$ cat config.mk
export PLATFORM = ihp-sg13g2
export DESIGN_NAME = calc_req_scheduler_flat
export DESIGN_NICKNAME = d
export VERILOG_FILES = /design/src/rtl/calc_req_scheduler_if.sv /design/src/rtl/calc_req_scheduler.sv /design/src/flat_wrapper.sv
export SDC_FILE = /design/constraint.sdc
export NUM_CORES = 2
export LEC_CHECK = 0
export BUFFER_PORTS_ARGS = -buffer_cell sg13g2_buf_1
export CORE_MARGIN = 24
export CORE_UTILIZATION = 55
export DETAILED_ROUTE_END_ITERATION = 8
export MAX_ROUTING_LAYER = Metal4
export PLACE_DENSITY = 0.85
export SYNTH_ARGS = -nofsm -noshare
export SYNTH_HDL_FRONTEND = slang
export SYNTH_SLANG_ARGS = --single-unit
$ cat constraint.sdc
create_clock -name clk -period 4.7 [get_ports clk]
set_input_delay 0.47 -clock clk [delete_from_list [all_inputs] [get_ports clk]]
set_output_delay 0.47 -clock clk [all_outputs]
set_load 0.02 [all_outputs]
$ cat src/rtl/calc_req_scheduler_if.sv
// ----------------------------------------------------------------------------
// calc_req_scheduler_if
// Dispatch/response bus between the request scheduler and the shared ALU.
//   master : scheduler side (drives alu_valid/cmd/tag/port/op1/op2,
//            receives alu_ready and the alu_rsp_* response strobe)
//   slave  : ALU side (mirror image of master)
// ----------------------------------------------------------------------------
interface calc_req_scheduler_if;
   logic        alu_valid;
   logic        alu_ready;
   logic [3:0]  alu_cmd;
   logic [1:0]  alu_tag;
   logic [1:0]  alu_port;
   logic [31:0] alu_op1;
   logic [31:0] alu_op2;
   logic        alu_rsp_valid;
   logic [1:0]  alu_rsp_port;
   logic [1:0]  alu_rsp_tag;
   logic [1:0]  alu_rsp_code;
   logic [31:0] alu_rsp_data;

   modport master (
      output alu_valid, alu_cmd, alu_tag, alu_port, alu_op1, alu_op2,
      input  alu_ready, alu_rsp_valid, alu_rsp_port, alu_rsp_tag,
             alu_rsp_code, alu_rsp_data
   );

   modport slave (
      input  alu_valid, alu_cmd, alu_tag, alu_port, alu_op1, alu_op2,
      output alu_ready, alu_rsp_valid, alu_rsp_port, alu_rsp_tag,
             alu_rsp_code, alu_rsp_data
   );
endinterface

$ cat src/rtl/calc_req_scheduler.sv
// ----------------------------------------------------------------------------
// calc_req_scheduler
// Four-port request scheduler in front of the shared calculator ALU.
// Each port delivers a two-cycle request (cmd/tag/op1, then op2). Requests are
// classified (bad command or duplicate in-flight tag -> reject), buffered per
// port, arbitrated round-robin onto the ALU, and ALU responses are routed
// back to the issuing port. Reject entries retire straight to the port.
// Ports:
//   clk, reset           rising-edge clock, async active-low reset
//   req_cmd/tag/data_in  per-port request inputs
//   out_resp/data/tag    per-port registered response (one-cycle pulse)
//   ovf_err              sticky per-port FIFO overflow flags
//   alu                  dispatch/response bus (master side)
// ----------------------------------------------------------------------------
module calc_req_scheduler #(
   parameter int FIFO_DEPTH = 4
) (
   input  logic        clk,
   input  logic        reset,
   input  logic [3:0]  req_cmd_in  [4],
   input  logic [1:0]  req_tag_in  [4],
   input  logic [31:0] req_data_in [4],
   output logic [1:0]  out_resp    [4],
   output logic [31:0] out_data    [4],
   output logic [1:0]  out_tag     [4],
   output logic [3:0]  ovf_err,
   calc_req_scheduler_if.master alu
);

   localparam int PTR_W = $clog2(FIFO_DEPTH);
   localparam int CNT_W = PTR_W + 1;

   typedef enum logic {
      ST_IDLE = 1'b0,
      ST_OP2  = 1'b1
   } cap_state_e;

   typedef struct packed {
      logic        reject;
      logic [3:0]  cmd;
      logic [1:0]  tag;
      logic [31:0] op1;
      logic [31:0] op2;
   } entry_t;

   localparam entry_t ENTRY_ZERO = '{reject: 1'b0, cmd: 4'd0, tag: 2'd0,
                                     op1: 32'd0, op2: 32'd0};

   // Accepted ALU opcodes: add, sub, shl, shr.
   function automatic logic is_valid_cmd(input logic [3:0] cmd);
      case (cmd)
         4'd1, 4'd2, 4'd5, 4'd6: is_valid_cmd = 1'b1;
         default:                is_valid_cmd = 1'b0;
      endcase
   endfunction

   // State registers and their next-state values
   cap_state_e  cap_state_q [4], cap_state_d [4];
   logic [3:0]  cap_cmd_q   [4], cap_cmd_d   [4];
   logic [1:0]  cap_tag_q   [4], cap_tag_d   [4];
   logic [31:0] cap_op1_q   [4], cap_op1_d   [4];
   entry_t      fifo_mem_q  [4][FIFO_DEPTH];
   entry_t      fifo_mem_d  [4][FIFO_DEPTH];
   logic [PTR_W-1:0] wr_ptr_q [4], wr_ptr_d [4];
   logic [PTR_W-1:0] rd_ptr_q [4], rd_ptr_d [4];
   logic [CNT_W-1:0] count_q  [4], count_d  [4];
   logic [3:0]  bitmap_q   [4], bitmap_d   [4];
   logic [1:0]  out_resp_q [4], out_resp_d [4];
   logic [31:0] out_data_q [4], out_data_d [4];
   logic [1:0]  out_tag_q  [4], out_tag_d  [4];
   logic [3:0]  ovf_q, ovf_d;
   logic [1:0]  rr_q, rr_d;
   logic [1:0]  grant_q, grant_d;
   logic        lock_q, lock_d;

   // Combinational helpers
   entry_t      head_s  [4];
   entry_t      entry_s [4];
   logic [3:0]  head_vld_s;
   logic [3:0]  elig_s;
   logic [3:0]  rsp_hit_s;
   logic [3:0]  ret_s;
   logic [3:0]  pop_s;
   logic [3:0]  push_s;
   logic [3:0]  push_ok_s;
   logic        arb_found_s;
   logic [1:0]  arb_grant_s;
   logic [1:0]  grant_s;
   logic        alu_valid_s;
   logic        hs_s;

   // FIFO heads and round-robin pick; a stalled grant is held via lock_q
   always_comb begin
      for (int p = 0; p < 4; p++) begin
         head_s[p]     = fifo_mem_q[p][rd_ptr_q[p]];
         head_vld_s[p] = (count_q[p] != CNT_W'(0));
         elig_s[p]     = head_vld_s[p] && !head_s[p].reject;
      end
      arb_found_s = 1'b0;
      arb_grant_s = 2'd0;
      // Search starts one past the last granted port.
      for (int i = 1; i <= 4; i++) begin
         if (!arb_found_s && elig_s[2'(rr_q + i[1:0])]) begin
            arb_found_s = 1'b1;
            arb_grant_s = 2'(rr_q + i[1:0]);
         end else begin
            arb_found_s = arb_found_s;
         end
      end
      // lock_q is only set while a valid grant is stalled, and the granted
      // head can only leave by handshake, so the held grant stays valid.
      if (lock_q) begin
         grant_s     = grant_q;
         alu_valid_s = 1'b1;
      end else begin
         grant_s     = arb_grant_s;
         alu_valid_s = arb_found_s;
      end
   end

   // Next-state logic: capture FSMs, classification, FIFOs, bitmaps, outputs
   always_comb begin
      hs_s    = alu_valid_s && alu.alu_ready;
      lock_d  = alu_valid_s && !alu.alu_ready;
      grant_d = grant_s;
      rr_d    = hs_s ? grant_s : rr_q;
      ovf_d   = ovf_q;
      for (int p = 0; p < 4; p++) begin
         rsp_hit_s[p] = alu.alu_rsp_valid && (alu.alu_rsp_port == 2'(p));
         // An ALU response owns the port's output this cycle; a reject waits.
         ret_s[p]     = head_vld_s[p] && head_s[p].reject && !rsp_hit_s[p];
         pop_s[p]     = (hs_s && (grant_s == 2'(p))) || ret_s[p];
         push_s[p]    = (cap_state_q[p] == ST_OP2);
         // Pop frees a slot before the push is judged against full.
         push_ok_s[p] = push_s[p] &&
                        ((count_q[p] != CNT_W'(FIFO_DEPTH)) || pop_s[p]);

         entry_s[p].reject = !is_valid_cmd(cap_cmd_q[p]) ||
                             bitmap_q[p][cap_tag_q[p]];
         entry_s[p].cmd    = cap_cmd_q[p];
         entry_s[p].tag    = cap_tag_q[p];
         entry_s[p].op1    = cap_op1_q[p];
         entry_s[p].op2    = req_data_in[p];

         cap_state_d[p] = cap_state_q[p];
         cap_cmd_d[p]   = cap_cmd_q[p];
         cap_tag_d[p]   = cap_tag_q[p];
         cap_op1_d[p]   = cap_op1_q[p];
         case (cap_state_q[p])
            ST_IDLE: begin
               if (req_cmd_in[p] != 4'd0) begin
                  cap_state_d[p] = ST_OP2;
                  cap_cmd_d[p]   = req_cmd_in[p];
                  cap_tag_d[p]   = req_tag_in[p];
                  cap_op1_d[p]   = req_data_in[p];
               end else begin
                  cap_state_d[p] = ST_IDLE;
               end
            end
            ST_OP2:  cap_state_d[p] = ST_IDLE;
            default: cap_state_d[p] = ST_IDLE;
         endcase

         for (int e = 0; e < FIFO_DEPTH; e++) begin
            fifo_mem_d[p][e] = fifo_mem_q[p][e];
         end
         if (push_ok_s[p]) begin
            fifo_mem_d[p][wr_ptr_q[p]] = entry_s[p];
            wr_ptr_d[p] = wr_ptr_q[p] + PTR_W'(1);
         end else begin
            wr_ptr_d[p] = wr_ptr_q[p];
         end
         if (pop_s[p]) begin
            rd_ptr_d[p] = rd_ptr_q[p] + PTR_W'(1);
         end else begin
            rd_ptr_d[p] = rd_ptr_q[p];
         end
         count_d[p] = count_q[p] + CNT_W'(push_ok_s[p]) - CNT_W'(pop_s[p]);

         if (push_s[p] && !push_ok_s[p]) begin
            ovf_d[p] = 1'b1;
         end else begin
            ovf_d[p] = ovf_q[p];
         end

         bitmap_d[p] = bitmap_q[p];
         if (rsp_hit_s[p]) begin
            bitmap_d[p][alu.alu_rsp_tag] = 1'b0;
         end else begin
            bitmap_d[p] = bitmap_q[p];
         end
         if (push_ok_s[p] && !entry_s[p].reject) begin
            bitmap_d[p][cap_tag_q[p]] = 1'b1;
         end else begin
            bitmap_d[p] = bitmap_d[p];
         end

         if (rsp_hit_s[p]) begin
            out_resp_d[p] = alu.alu_rsp_code;
            out_data_d[p] = alu.alu_rsp_data;
            out_tag_d[p]  = alu.alu_rsp_tag;
         end else if (ret_s[p]) begin
            out_resp_d[p] = 2'b10;
            out_data_d[p] = 32'd0;
            out_tag_d[p]  = head_s[p].tag;
         end else begin
            out_resp_d[p] = 2'b00;
            out_data_d[p] = 32'd0;
            out_tag_d[p]  = 2'b00;
         end
      end
   end

   // State registers with asynchronous active-low reset
   always_ff @(posedge clk or negedge reset) begin
      if (!reset) begin
         for (int p = 0; p < 4; p++) begin
            cap_state_q[p] <= ST_IDLE;
            cap_cmd_q[p]   <= 4'd0;
            cap_tag_q[p]   <= 2'd0;
            cap_op1_q[p]   <= 32'd0;
            for (int e = 0; e < FIFO_DEPTH; e++) begin
               fifo_mem_q[p][e] <= ENTRY_ZERO;
            end
            wr_ptr_q[p]   <= PTR_W'(0);
            rd_ptr_q[p]   <= PTR_W'(0);
            count_q[p]    <= CNT_W'(0);
            bitmap_q[p]   <= 4'd0;
            out_resp_q[p] <= 2'b00;
            out_data_q[p] <= 32'd0;
            out_tag_q[p]  <= 2'b00;
         end
         ovf_q   <= 4'd0;
         rr_q    <= 2'd3;
         grant_q <= 2'd0;
         lock_q  <= 1'b0;
      end else begin
         for (int p = 0; p < 4; p++) begin
            cap_state_q[p] <= cap_state_d[p];
            cap_cmd_q[p]   <= cap_cmd_d[p];
            cap_tag_q[p]   <= cap_tag_d[p];
            cap_op1_q[p]   <= cap_op1_d[p];
            for (int e = 0; e < FIFO_DEPTH; e++) begin
               fifo_mem_q[p][e] <= fifo_mem_d[p][e];
            end
            wr_ptr_q[p]   <= wr_ptr_d[p];
            rd_ptr_q[p]   <= rd_ptr_d[p];
            count_q[p]    <= count_d[p];
            bitmap_q[p]   <= bitmap_d[p];
            out_resp_q[p] <= out_resp_d[p];
            out_data_q[p] <= out_data_d[p];
            out_tag_q[p]  <= out_tag_d[p];
         end
         ovf_q   <= ovf_d;
         rr_q    <= rr_d;
         grant_q <= grant_d;
         lock_q  <= lock_d;
      end
   end

   // Dispatch fields come straight from the granted (registered) FIFO head.
   assign alu.alu_valid = alu_valid_s;
   assign alu.alu_port  = alu_valid_s ? grant_s : 2'd0;
   assign alu.alu_cmd   = alu_valid_s ? head_s[grant_s].cmd : 4'd0;
   assign alu.alu_tag   = alu_valid_s ? head_s[grant_s].tag : 2'd0;
   assign alu.alu_op1   = alu_valid_s ? head_s[grant_s].op1 : 32'd0;
   assign alu.alu_op2   = alu_valid_s ? head_s[grant_s].op2 : 32'd0;

   assign out_resp = out_resp_q;
   assign out_data = out_data_q;
   assign out_tag  = out_tag_q;
   assign ovf_err  = ovf_q;

endmodule

$ cat src/flat_wrapper.sv
// flat-port wrapper written by rule: the top's interface ports become plain ports
module calc_req_scheduler_flat 
#(
   parameter int FIFO_DEPTH = 4
)
  (clk, reset, req_cmd_in, req_tag_in, req_data_in, out_resp, out_data, out_tag, ovf_err, alu_alu_valid, alu_alu_cmd, alu_alu_tag, alu_alu_port, alu_alu_op1, alu_alu_op2, alu_alu_ready, alu_alu_rsp_valid, alu_alu_rsp_port, alu_alu_rsp_tag, alu_alu_rsp_code, alu_alu_rsp_data);
  calc_req_scheduler_if alu_i ();
  input  logic clk;
  input  logic reset;
  input  logic [3:0] req_cmd_in[4];
  input  logic [1:0] req_tag_in[4];
  input  logic [31:0] req_data_in[4];
  output logic [1:0] out_resp[4];
  output logic [31:0] out_data[4];
  output logic [1:0] out_tag[4];
  output logic [3:0] ovf_err;
  output wire logic [$bits(alu_i.alu_valid)-1:0] alu_alu_valid;
  output wire logic [$bits(alu_i.alu_cmd)-1:0] alu_alu_cmd;
  output wire logic [$bits(alu_i.alu_tag)-1:0] alu_alu_tag;
  output wire logic [$bits(alu_i.alu_port)-1:0] alu_alu_port;
  output wire logic [$bits(alu_i.alu_op1)-1:0] alu_alu_op1;
  output wire logic [$bits(alu_i.alu_op2)-1:0] alu_alu_op2;
  input wire logic [$bits(alu_i.alu_ready)-1:0] alu_alu_ready;
  input wire logic [$bits(alu_i.alu_rsp_valid)-1:0] alu_alu_rsp_valid;
  input wire logic [$bits(alu_i.alu_rsp_port)-1:0] alu_alu_rsp_port;
  input wire logic [$bits(alu_i.alu_rsp_tag)-1:0] alu_alu_rsp_tag;
  input wire logic [$bits(alu_i.alu_rsp_code)-1:0] alu_alu_rsp_code;
  input wire logic [$bits(alu_i.alu_rsp_data)-1:0] alu_alu_rsp_data;
  assign alu_alu_valid = alu_i.alu_valid;
  assign alu_alu_cmd = alu_i.alu_cmd;
  assign alu_alu_tag = alu_i.alu_tag;
  assign alu_alu_port = alu_i.alu_port;
  assign alu_alu_op1 = alu_i.alu_op1;
  assign alu_alu_op2 = alu_i.alu_op2;
  assign alu_i.alu_ready = alu_alu_ready;
  assign alu_i.alu_rsp_valid = alu_alu_rsp_valid;
  assign alu_i.alu_rsp_port = alu_alu_rsp_port;
  assign alu_i.alu_rsp_tag = alu_alu_rsp_tag;
  assign alu_i.alu_rsp_code = alu_alu_rsp_code;
  assign alu_i.alu_rsp_data = alu_alu_rsp_data;
  calc_req_scheduler #(.FIFO_DEPTH(FIFO_DEPTH)) u_core (.clk(clk), .reset(reset), .req_cmd_in(req_cmd_in), .req_tag_in(req_tag_in), .req_data_in(req_data_in), .out_resp(out_resp), .out_data(out_data), .out_tag(out_tag), .ovf_err(ovf_err), .alu(alu_i));
endmodule
After elaboration in Yosys (flattened, before gate mapping)
Cells that the tools add are included.
{ "classes": {"n_addsub": 19, "n_mul": 0, "div": 0, "n_lt_le_gt_ge": 27, "eq_ne": 26, "n_shift": 0, "muxes": 108, "n_bitwise": 22, "n_reduce_logical": 100} }
{ "op_table": {"columns": ["operator", "n"], "rows": [
  ["$bwmux W284", 4],
  ["$mux W71", 12],
  ["$bmux W71 S2", 5],
  ["$demux W71 S2", 4],
  ["$mux W32", 6],
  ["$mux W70", 2],
  ["$logic_and A1 B1 Y1", 46],
  ["$mux W2", 23],
  ["$mux W4", 9],
  ["$eq A4 B3 Y1 const B", 8],
  ["$ge A3 B3 Y1 const B", 9],
  ["$lt A2 B3 Y1 const B", 9],
  ["$not A2 Y3", 9],
  ["$mux W1", 26],
  ["$logic_not A1 Y1", 24],
  ["$add A2 B1 Y2 const B", 9],
  ["$and A4 B4 Y4", 4],
  ["$bmux W1 S2", 8],
  ["$eq A4 B1 Y1 const B", 4],
  ["$eq A4 B2 Y1 const B", 4],
  ["$or A4 B4 Y4", 4],
  ["$reduce_bool A4 Y1", 4],
  ["$reduce_or A4 Y1", 4],
  ["$add A3 B1 Y3", 4],
  ["other kinds (15)", 61]
]} }
{ "totals": {"reg_bits": 1489, "latchBits": 0, "ram_bits": 0, "romBits": 0, "in_bits": 194, "wordCells": 433, "n_memories": 0} }

Depth between registers and ports, before layout
{ "depth": {"depth_word": 26, "depth_mapped": 15} }

Worst setup path after synthesis
Ideal clock, no wire load.
{ "synth_path": {"path_type": "reg-to-output", "from": "register u_core.rd_ptr_q[2] (netlist name)", "to": "output alu_alu_cmd[0]", "arrival_time_ps": 1709, "required_time_ps": 4230, "slack_ps": 2521, "stages_incl_launch_ff": 13, "path_buffers": 5, "cell_sequence": "dfrbpq_1 > buf_4 > mux4_1 > buf_4 > nor4_1 > or3_1 > a22oi_1 > buf_2 > inv_1 > buf_2 > buf_2 > mux4_1 > and2_1"} }
{ "synth_between": {"elab_chain_cells": 24} }
{ "synth_rtl": {"columns": ["element", "line_no", "text"], "rows": [
  ["from (decl)", "calc_req_scheduler.sv:65", "logic [PTR_W-1:0] rd_ptr_q [4], rd_ptr_d [4];"],
  ["from (signal, indexed assignment)", "calc_req_scheduler.sv:247", "rd_ptr_q[p] <= rd_ptr_d[p];"],
  ["$not A2 Y3 (implied by the code) *", "calc_req_scheduler.sv:95", "head_s[p] = fifo_mem_q[p][rd_ptr_q[p]];"],
  ["$bmux W71 S2 *", "calc_req_scheduler.sv:95", null],
  ["$mux W71 (implied by the code) * (2 in a row)", "calc_req_scheduler.sv:95", null],
  ["$logic_not A1 Y1", "calc_req_scheduler.sv:97", "elig_s[p] = head_vld_s[p] && !head_s[p].reject;"],
  ["$logic_and A1 B1 Y1", "calc_req_scheduler.sv:97", null],
  ["$bmux W1 S2", "calc_req_scheduler.sv:103", "if (!arb_found_s && elig_s[2'(rr_q + i[1:0])]) begin"],
  ["$mux W1 (implied by the code)", "calc_req_scheduler.sv:103", null],
  ["$mux W1", "calc_req_scheduler.sv:103", null],
  ["(+6 left out)", null, null],
  ["$logic_not A1 Y1", "calc_req_scheduler.sv:103", null],
  ["$logic_and A1 B1 Y1", "calc_req_scheduler.sv:103", null],
  ["$mux W2", "calc_req_scheduler.sv:103", null],
  ["$mux W2", "calc_req_scheduler.sv:112", "if (lock_q) begin"],
  ["$not A2 Y3 (implied by the code)", "calc_req_scheduler.sv:264", "assign alu.alu_cmd = alu_valid_s ? head_s[grant_s].cmd : 4'd0;"],
  ["$bmux W71 S2", "calc_req_scheduler.sv:264", null],
  ["$mux W70 (implied by the code) (2 in a row)", "calc_req_scheduler.sv:264", null],
  ["$mux W4 *", "calc_req_scheduler.sv:264", null],
  ["to (decl)", "flat_wrapper.sv:18", "output wire logic [$bits(alu_i.alu_cmd)-1:0] alu_alu_cmd;"]
]} }
Every way passes the cells marked *; elsewhere a longest branch is shown, timed or not. The select of a mux whose other input is x is not followed.

Worst setup path in the final report
{ "layout_path": {"from": "register u_core.rd_ptr_q[7] (netlist name)", "to": "output alu_alu_op1[17]"} }
{ "layout_between": {"elab_chain_cells": 24} }
{ "layout_rtl": {"columns": ["element", "line_no", "text"], "rows": [
  ["$not A2 Y3 (implied by the code) *", "calc_req_scheduler.sv:95", null],
  ["$bmux W71 S2 *", "calc_req_scheduler.sv:95", null],
  ["$mux W71 (implied by the code) * (2 in a row)", "calc_req_scheduler.sv:95", null],
  ["$logic_not A1 Y1", "calc_req_scheduler.sv:97", null],
  ["$logic_and A1 B1 Y1", "calc_req_scheduler.sv:97", null],
  ["$bmux W1 S2", "calc_req_scheduler.sv:103", null],
  ["$mux W1 (implied by the code)", "calc_req_scheduler.sv:103", null],
  ["$mux W1", "calc_req_scheduler.sv:103", null],
  ["(+6 left out)", null, null],
  ["$logic_not A1 Y1", "calc_req_scheduler.sv:103", null],
  ["$logic_and A1 B1 Y1", "calc_req_scheduler.sv:103", null],
  ["$mux W2", "calc_req_scheduler.sv:103", null],
  ["$mux W2", "calc_req_scheduler.sv:112", null],
  ["$not A2 Y3 (implied by the code)", "calc_req_scheduler.sv:266", "assign alu.alu_op1 = alu_valid_s ? head_s[grant_s].op1 : 32'd0;"],
  ["$bmux W71 S2", "calc_req_scheduler.sv:266", null],
  ["$mux W70 (2 in a row)", null, null],
  ["$mux W32 *", "calc_req_scheduler.sv:266", null],
  ["to (decl)", "flat_wrapper.sv:21", "output wire logic [$bits(alu_i.alu_op1)-1:0] alu_alu_op1;"]
]} }
Marked as above.

==> metrics.txt <==
category of the critical setup timing path reg -> out; Placement Rows 123; Pwr Total 0.0565 W; Final setup viols 0; proportion of netlist area held by the largest area contributor 60.3%; sequential area share after synthesis 60.3%; Switch Pwr 0.0142 W; post-route DRC violation count 0; clock buffers created by TritonCTS 236; endpoint kind of the worst setup timing path output port; Final min period 3.71 ns; total detailed-routing wirelength 243,000 um; NumNets Final 5,143; internal power of the cells 0.0423 W; remaining global-route overflow 0; pins over their fanout limit 1; transition time at the pin with the least slew margin 1.31 ns; number of optimization iterations in the first detailed-route pass 5; estimated wirelength of the detail-placed design 180,000 um; wire length per cell after detailed routing 49.0 um; part of the power in registers 47.9%; Placed Cells incl. Taps 4,711; final-layout fill cell count 9,091; clock-pin slew on the worst setup and hold paths 0.02 ns; kind of cell adding the most delay to the critical path buffers and inverters; number of register bits inferred by synthesis 1,489; Layout Skew 0.0155 ns; ratio of cells with drive above 1 in the final layout 6.06%; Yosys warnings 1; unrepaired setup endpoints after global routing false; area enclosed by the die boundary 267,000 um2; Hold Vio Cnt, Final 0; H-tree levels 5; vias in the first global route 41.0k; Post-DRT Antenna Nets 0; antenna violations before repair 12; worst slew margin relative to its limit 47.8%; cell area after technology mapping 121,000 um2; arrival time reported for the critical path endpoint 3.24 ns; Min Hold Slack 0.219 ns; main area contributors after synthesis sg13g2_dfrbpq_1 (60%), sg13g2_mux2_1 (19%), sg13g2_mux4_1 (11%); post-place instance area 123,000 um2; Sw Ratio 25.2%; most common cell after layout, fill and taps aside sg13g2_dfrbpq_1; clock latency reported for the late side of the worst-skew pair 0.43 ns; commonest register cell after synthesis sg13g2_dfrbpq_1; Port-buffer cells 414; total count of max-transition violations in the final report 0; Placer Congestion 0.699; aggregate global-route resource usage 15.7%; initial core utilization 55.5%; gate count of the mapped netlist 4,256; Crit Path Max Fanout 8; class of the tightest hold or removal check in -> reg; total number of vias 37.9k; worst-case vdd ir drop 19,900 uV; status complete, but fails checks; startpoint kind of the worst setup timing path flop; die width 517 um; post-CTS setup repair buffer count 0; data required time at the worst endpoint 4.23 ns; Avg Vias per Cell 7.65; Final Cell Area 134,000 um2; DR iter-0 viols 2,022; Yosys top cell by area sg13g2_dfrbpq_1; CTS sink cnt 1,489; global-route wire length before repair 352,000 um; combinational cell fraction of total power 32.1%; cell at the root of the clock tree sg13g2_buf_16; most prevalent standard cell on the critical path sg13g2_buf_1; Floorplan Core Area 218,000 um2; final clock period utilization by the worst path 79.0%; per-instance average area after synthesis 28.4 um2; count of hold buffers inserted by post-cts repair 0; pin count of the biggest net entering global routing 17; CTS tree built; tap cell instance count 0; number of distinct library cells after synthesis 38; height of the die 517 um; leading cell types in the layout, fill and taps excluded sg13g2_dfrbpq_1 (1,489), sg13g2_mux2_1 (1,283), sg13g2_buf_1 (1,001), sg13g2_mux4_1 (358), sg13g2_buf_16 (242); Max Cap Violations 0; Cell Count, Final, Fillers Out 4,959; total leakage power 6530 nW; CTS resizes 0; max frequency 269 MHz; worst-path cell chain buf_1 > buf_1 > buf_1 > buf_1 > mux4_1 > mux4_1 > and2_1 > buf_1; violations in the final reports max-fanout violations; cell at the slowest stage of the critical path sg13g2_buf_1; number of buffers between clock root and the deepest sink 4; aggregate negative setup slack 0 ns; Buffers & Inverters on Critical Path 5; synthesized net count 4,450; longest individual stage delay on the worst path 0.45 ns; number of placed I/O pins 415; Clock power frac 20.0%; P per Cell Area 423 nW/um2; area added between synthesis and finish 10.5%
==> sequential cells by signal, summed over array words and instances, names as in the netlist, 8 cells and up <==
name	cells
u_core.fifo_mem_q	1136
u_core.cap_tag_q	8
u_core.out_tag	8
u_core.cap_cmd_q	16
u_core.cap_op1_q	128
u_core.count_q	12
u_core.out_resp	8
u_core.wr_ptr_q	8
u_core.out_data	128
u_core.bitmap_q	16
u_core.rd_ptr_q	8
==> Yosys cell counts, types with 27 or more instances <==
| cell type | number |
|---|---|
| sg13g2_and2_1 | 206 |
| sg13g2_dfrbpq_1 | 1489 |
| sg13g2_buf_8 | 63 |
| sg13g2_nor2_1 | 27 |
| sg13g2_nand2_1 | 34 |
| sg13g2_inv_1 | 39 |
| sg13g2_mux2_1 | 1283 |
| sg13g2_mux4_1 | 358 |
| sg13g2_o21ai_1 | 52 |
| sg13g2_buf_2 | 45 |
| sg13g2_buf_1 | 415 |
| sg13g2_buf_4 | 62 |
==> path summary, 6_finish.rpt <==
| kind | startpoint | endpoint | slack [ns] | depth (start not counted) |
|---|---|---|---|---|
| worst max-delay path | u_core.rd_ptr_q[7]$_DFFE_PN0P_ | alu_alu_op1[17] | 0.99 | 8 |
| worst min-delay path | req_tag_in[6] | u_core.cap_tag_q[6]$_DFFE_PN0P_ | 0.22 | 3 |
| worst max register to register | u_core.rd_ptr_q[4]$_DFFE_PN0P_ | u_core.fifo_mem_q[520]$_DFFE_PN0P_ | 1.17 | 10 |
| worst min register to register | u_core.fifo_mem_q[563]$_DFFE_PN0P_ | u_core.fifo_mem_q[563]$_DFFE_PN0P_ | 0.29 | 2 |
| max in group asynchronous | reset | u_core.cap_cmd_q[3]$_DFFE_PN0P_ | 2.76 | 7 |
| min in group asynchronous | reset | u_core.fifo_mem_q[795]$_DFFE_PN0P_ | 0.60 | 1 |
==> layout make-up <==
class,count,area (um2),share of cell area (%)
Multi-Input combinational cell,2137,41800,31.2
Inverter,40,220,0.164
Clock inverter,1,5.44,0.00407
Sequential cell,1489,72900,54.6
Antenna cell,5,27.2,0.0204
Timing Repair Buffer,1045,7750,5.80
Clock buffer,242,11000,8.21
==> worst min-delay path, stage by stage <==
cell	delay, ns
sg13g2_buf_1	0.06
sg13g2_nand2_1	0.03
sg13g2_o21ai_1	0.04
==> cells by family (layout without fill, tap and decap cells) <==
family	after synthesis	in the layout	share of synthesized area, %
xor+xnor	30	30	0.360
flops	1489	1489	60.3
other cells	0	5	0
mux	1641	1641	30.5
buf+inv	630	1328	5.17
compound gates	97	97	0.798
simple gates	369	369	2.84
==> metal layers <==
layer | up-vias | GRT usage (%) | routed length (um)
Metal1 | 18176 | - | -
Metal2 | 18873 | 27.1 | 124000
Metal3 | 886 | 19.1 | 113000
Metal4 | 0 | 0.197 | 6390
Metal5 | - | - | 0
==> power groups by stage <==
stage	combinational, W	sequential [W]	clock, W
after global routing	0.0192	0.0274	0.0117
after floorplan	0.0141	0.0260	0
final	0.0182	0.0271	0.0113
after CTS	0.0181	0.0270	0.0113
after detailed placement	0.0179	0.0271	0
after global placement	0.0177	0.0269	0
==> through the flow <==
step	worst slack, ns	utilization, %
after floorplan	2.52	-
after global placement	1.12	56.3
after detailed placement	1.11	56.3
after CTS	0.904	61.3
after global routing	0.760	61.3
final	0.989	61.3
No activity file was read; power rests on OpenSTA's default activity.
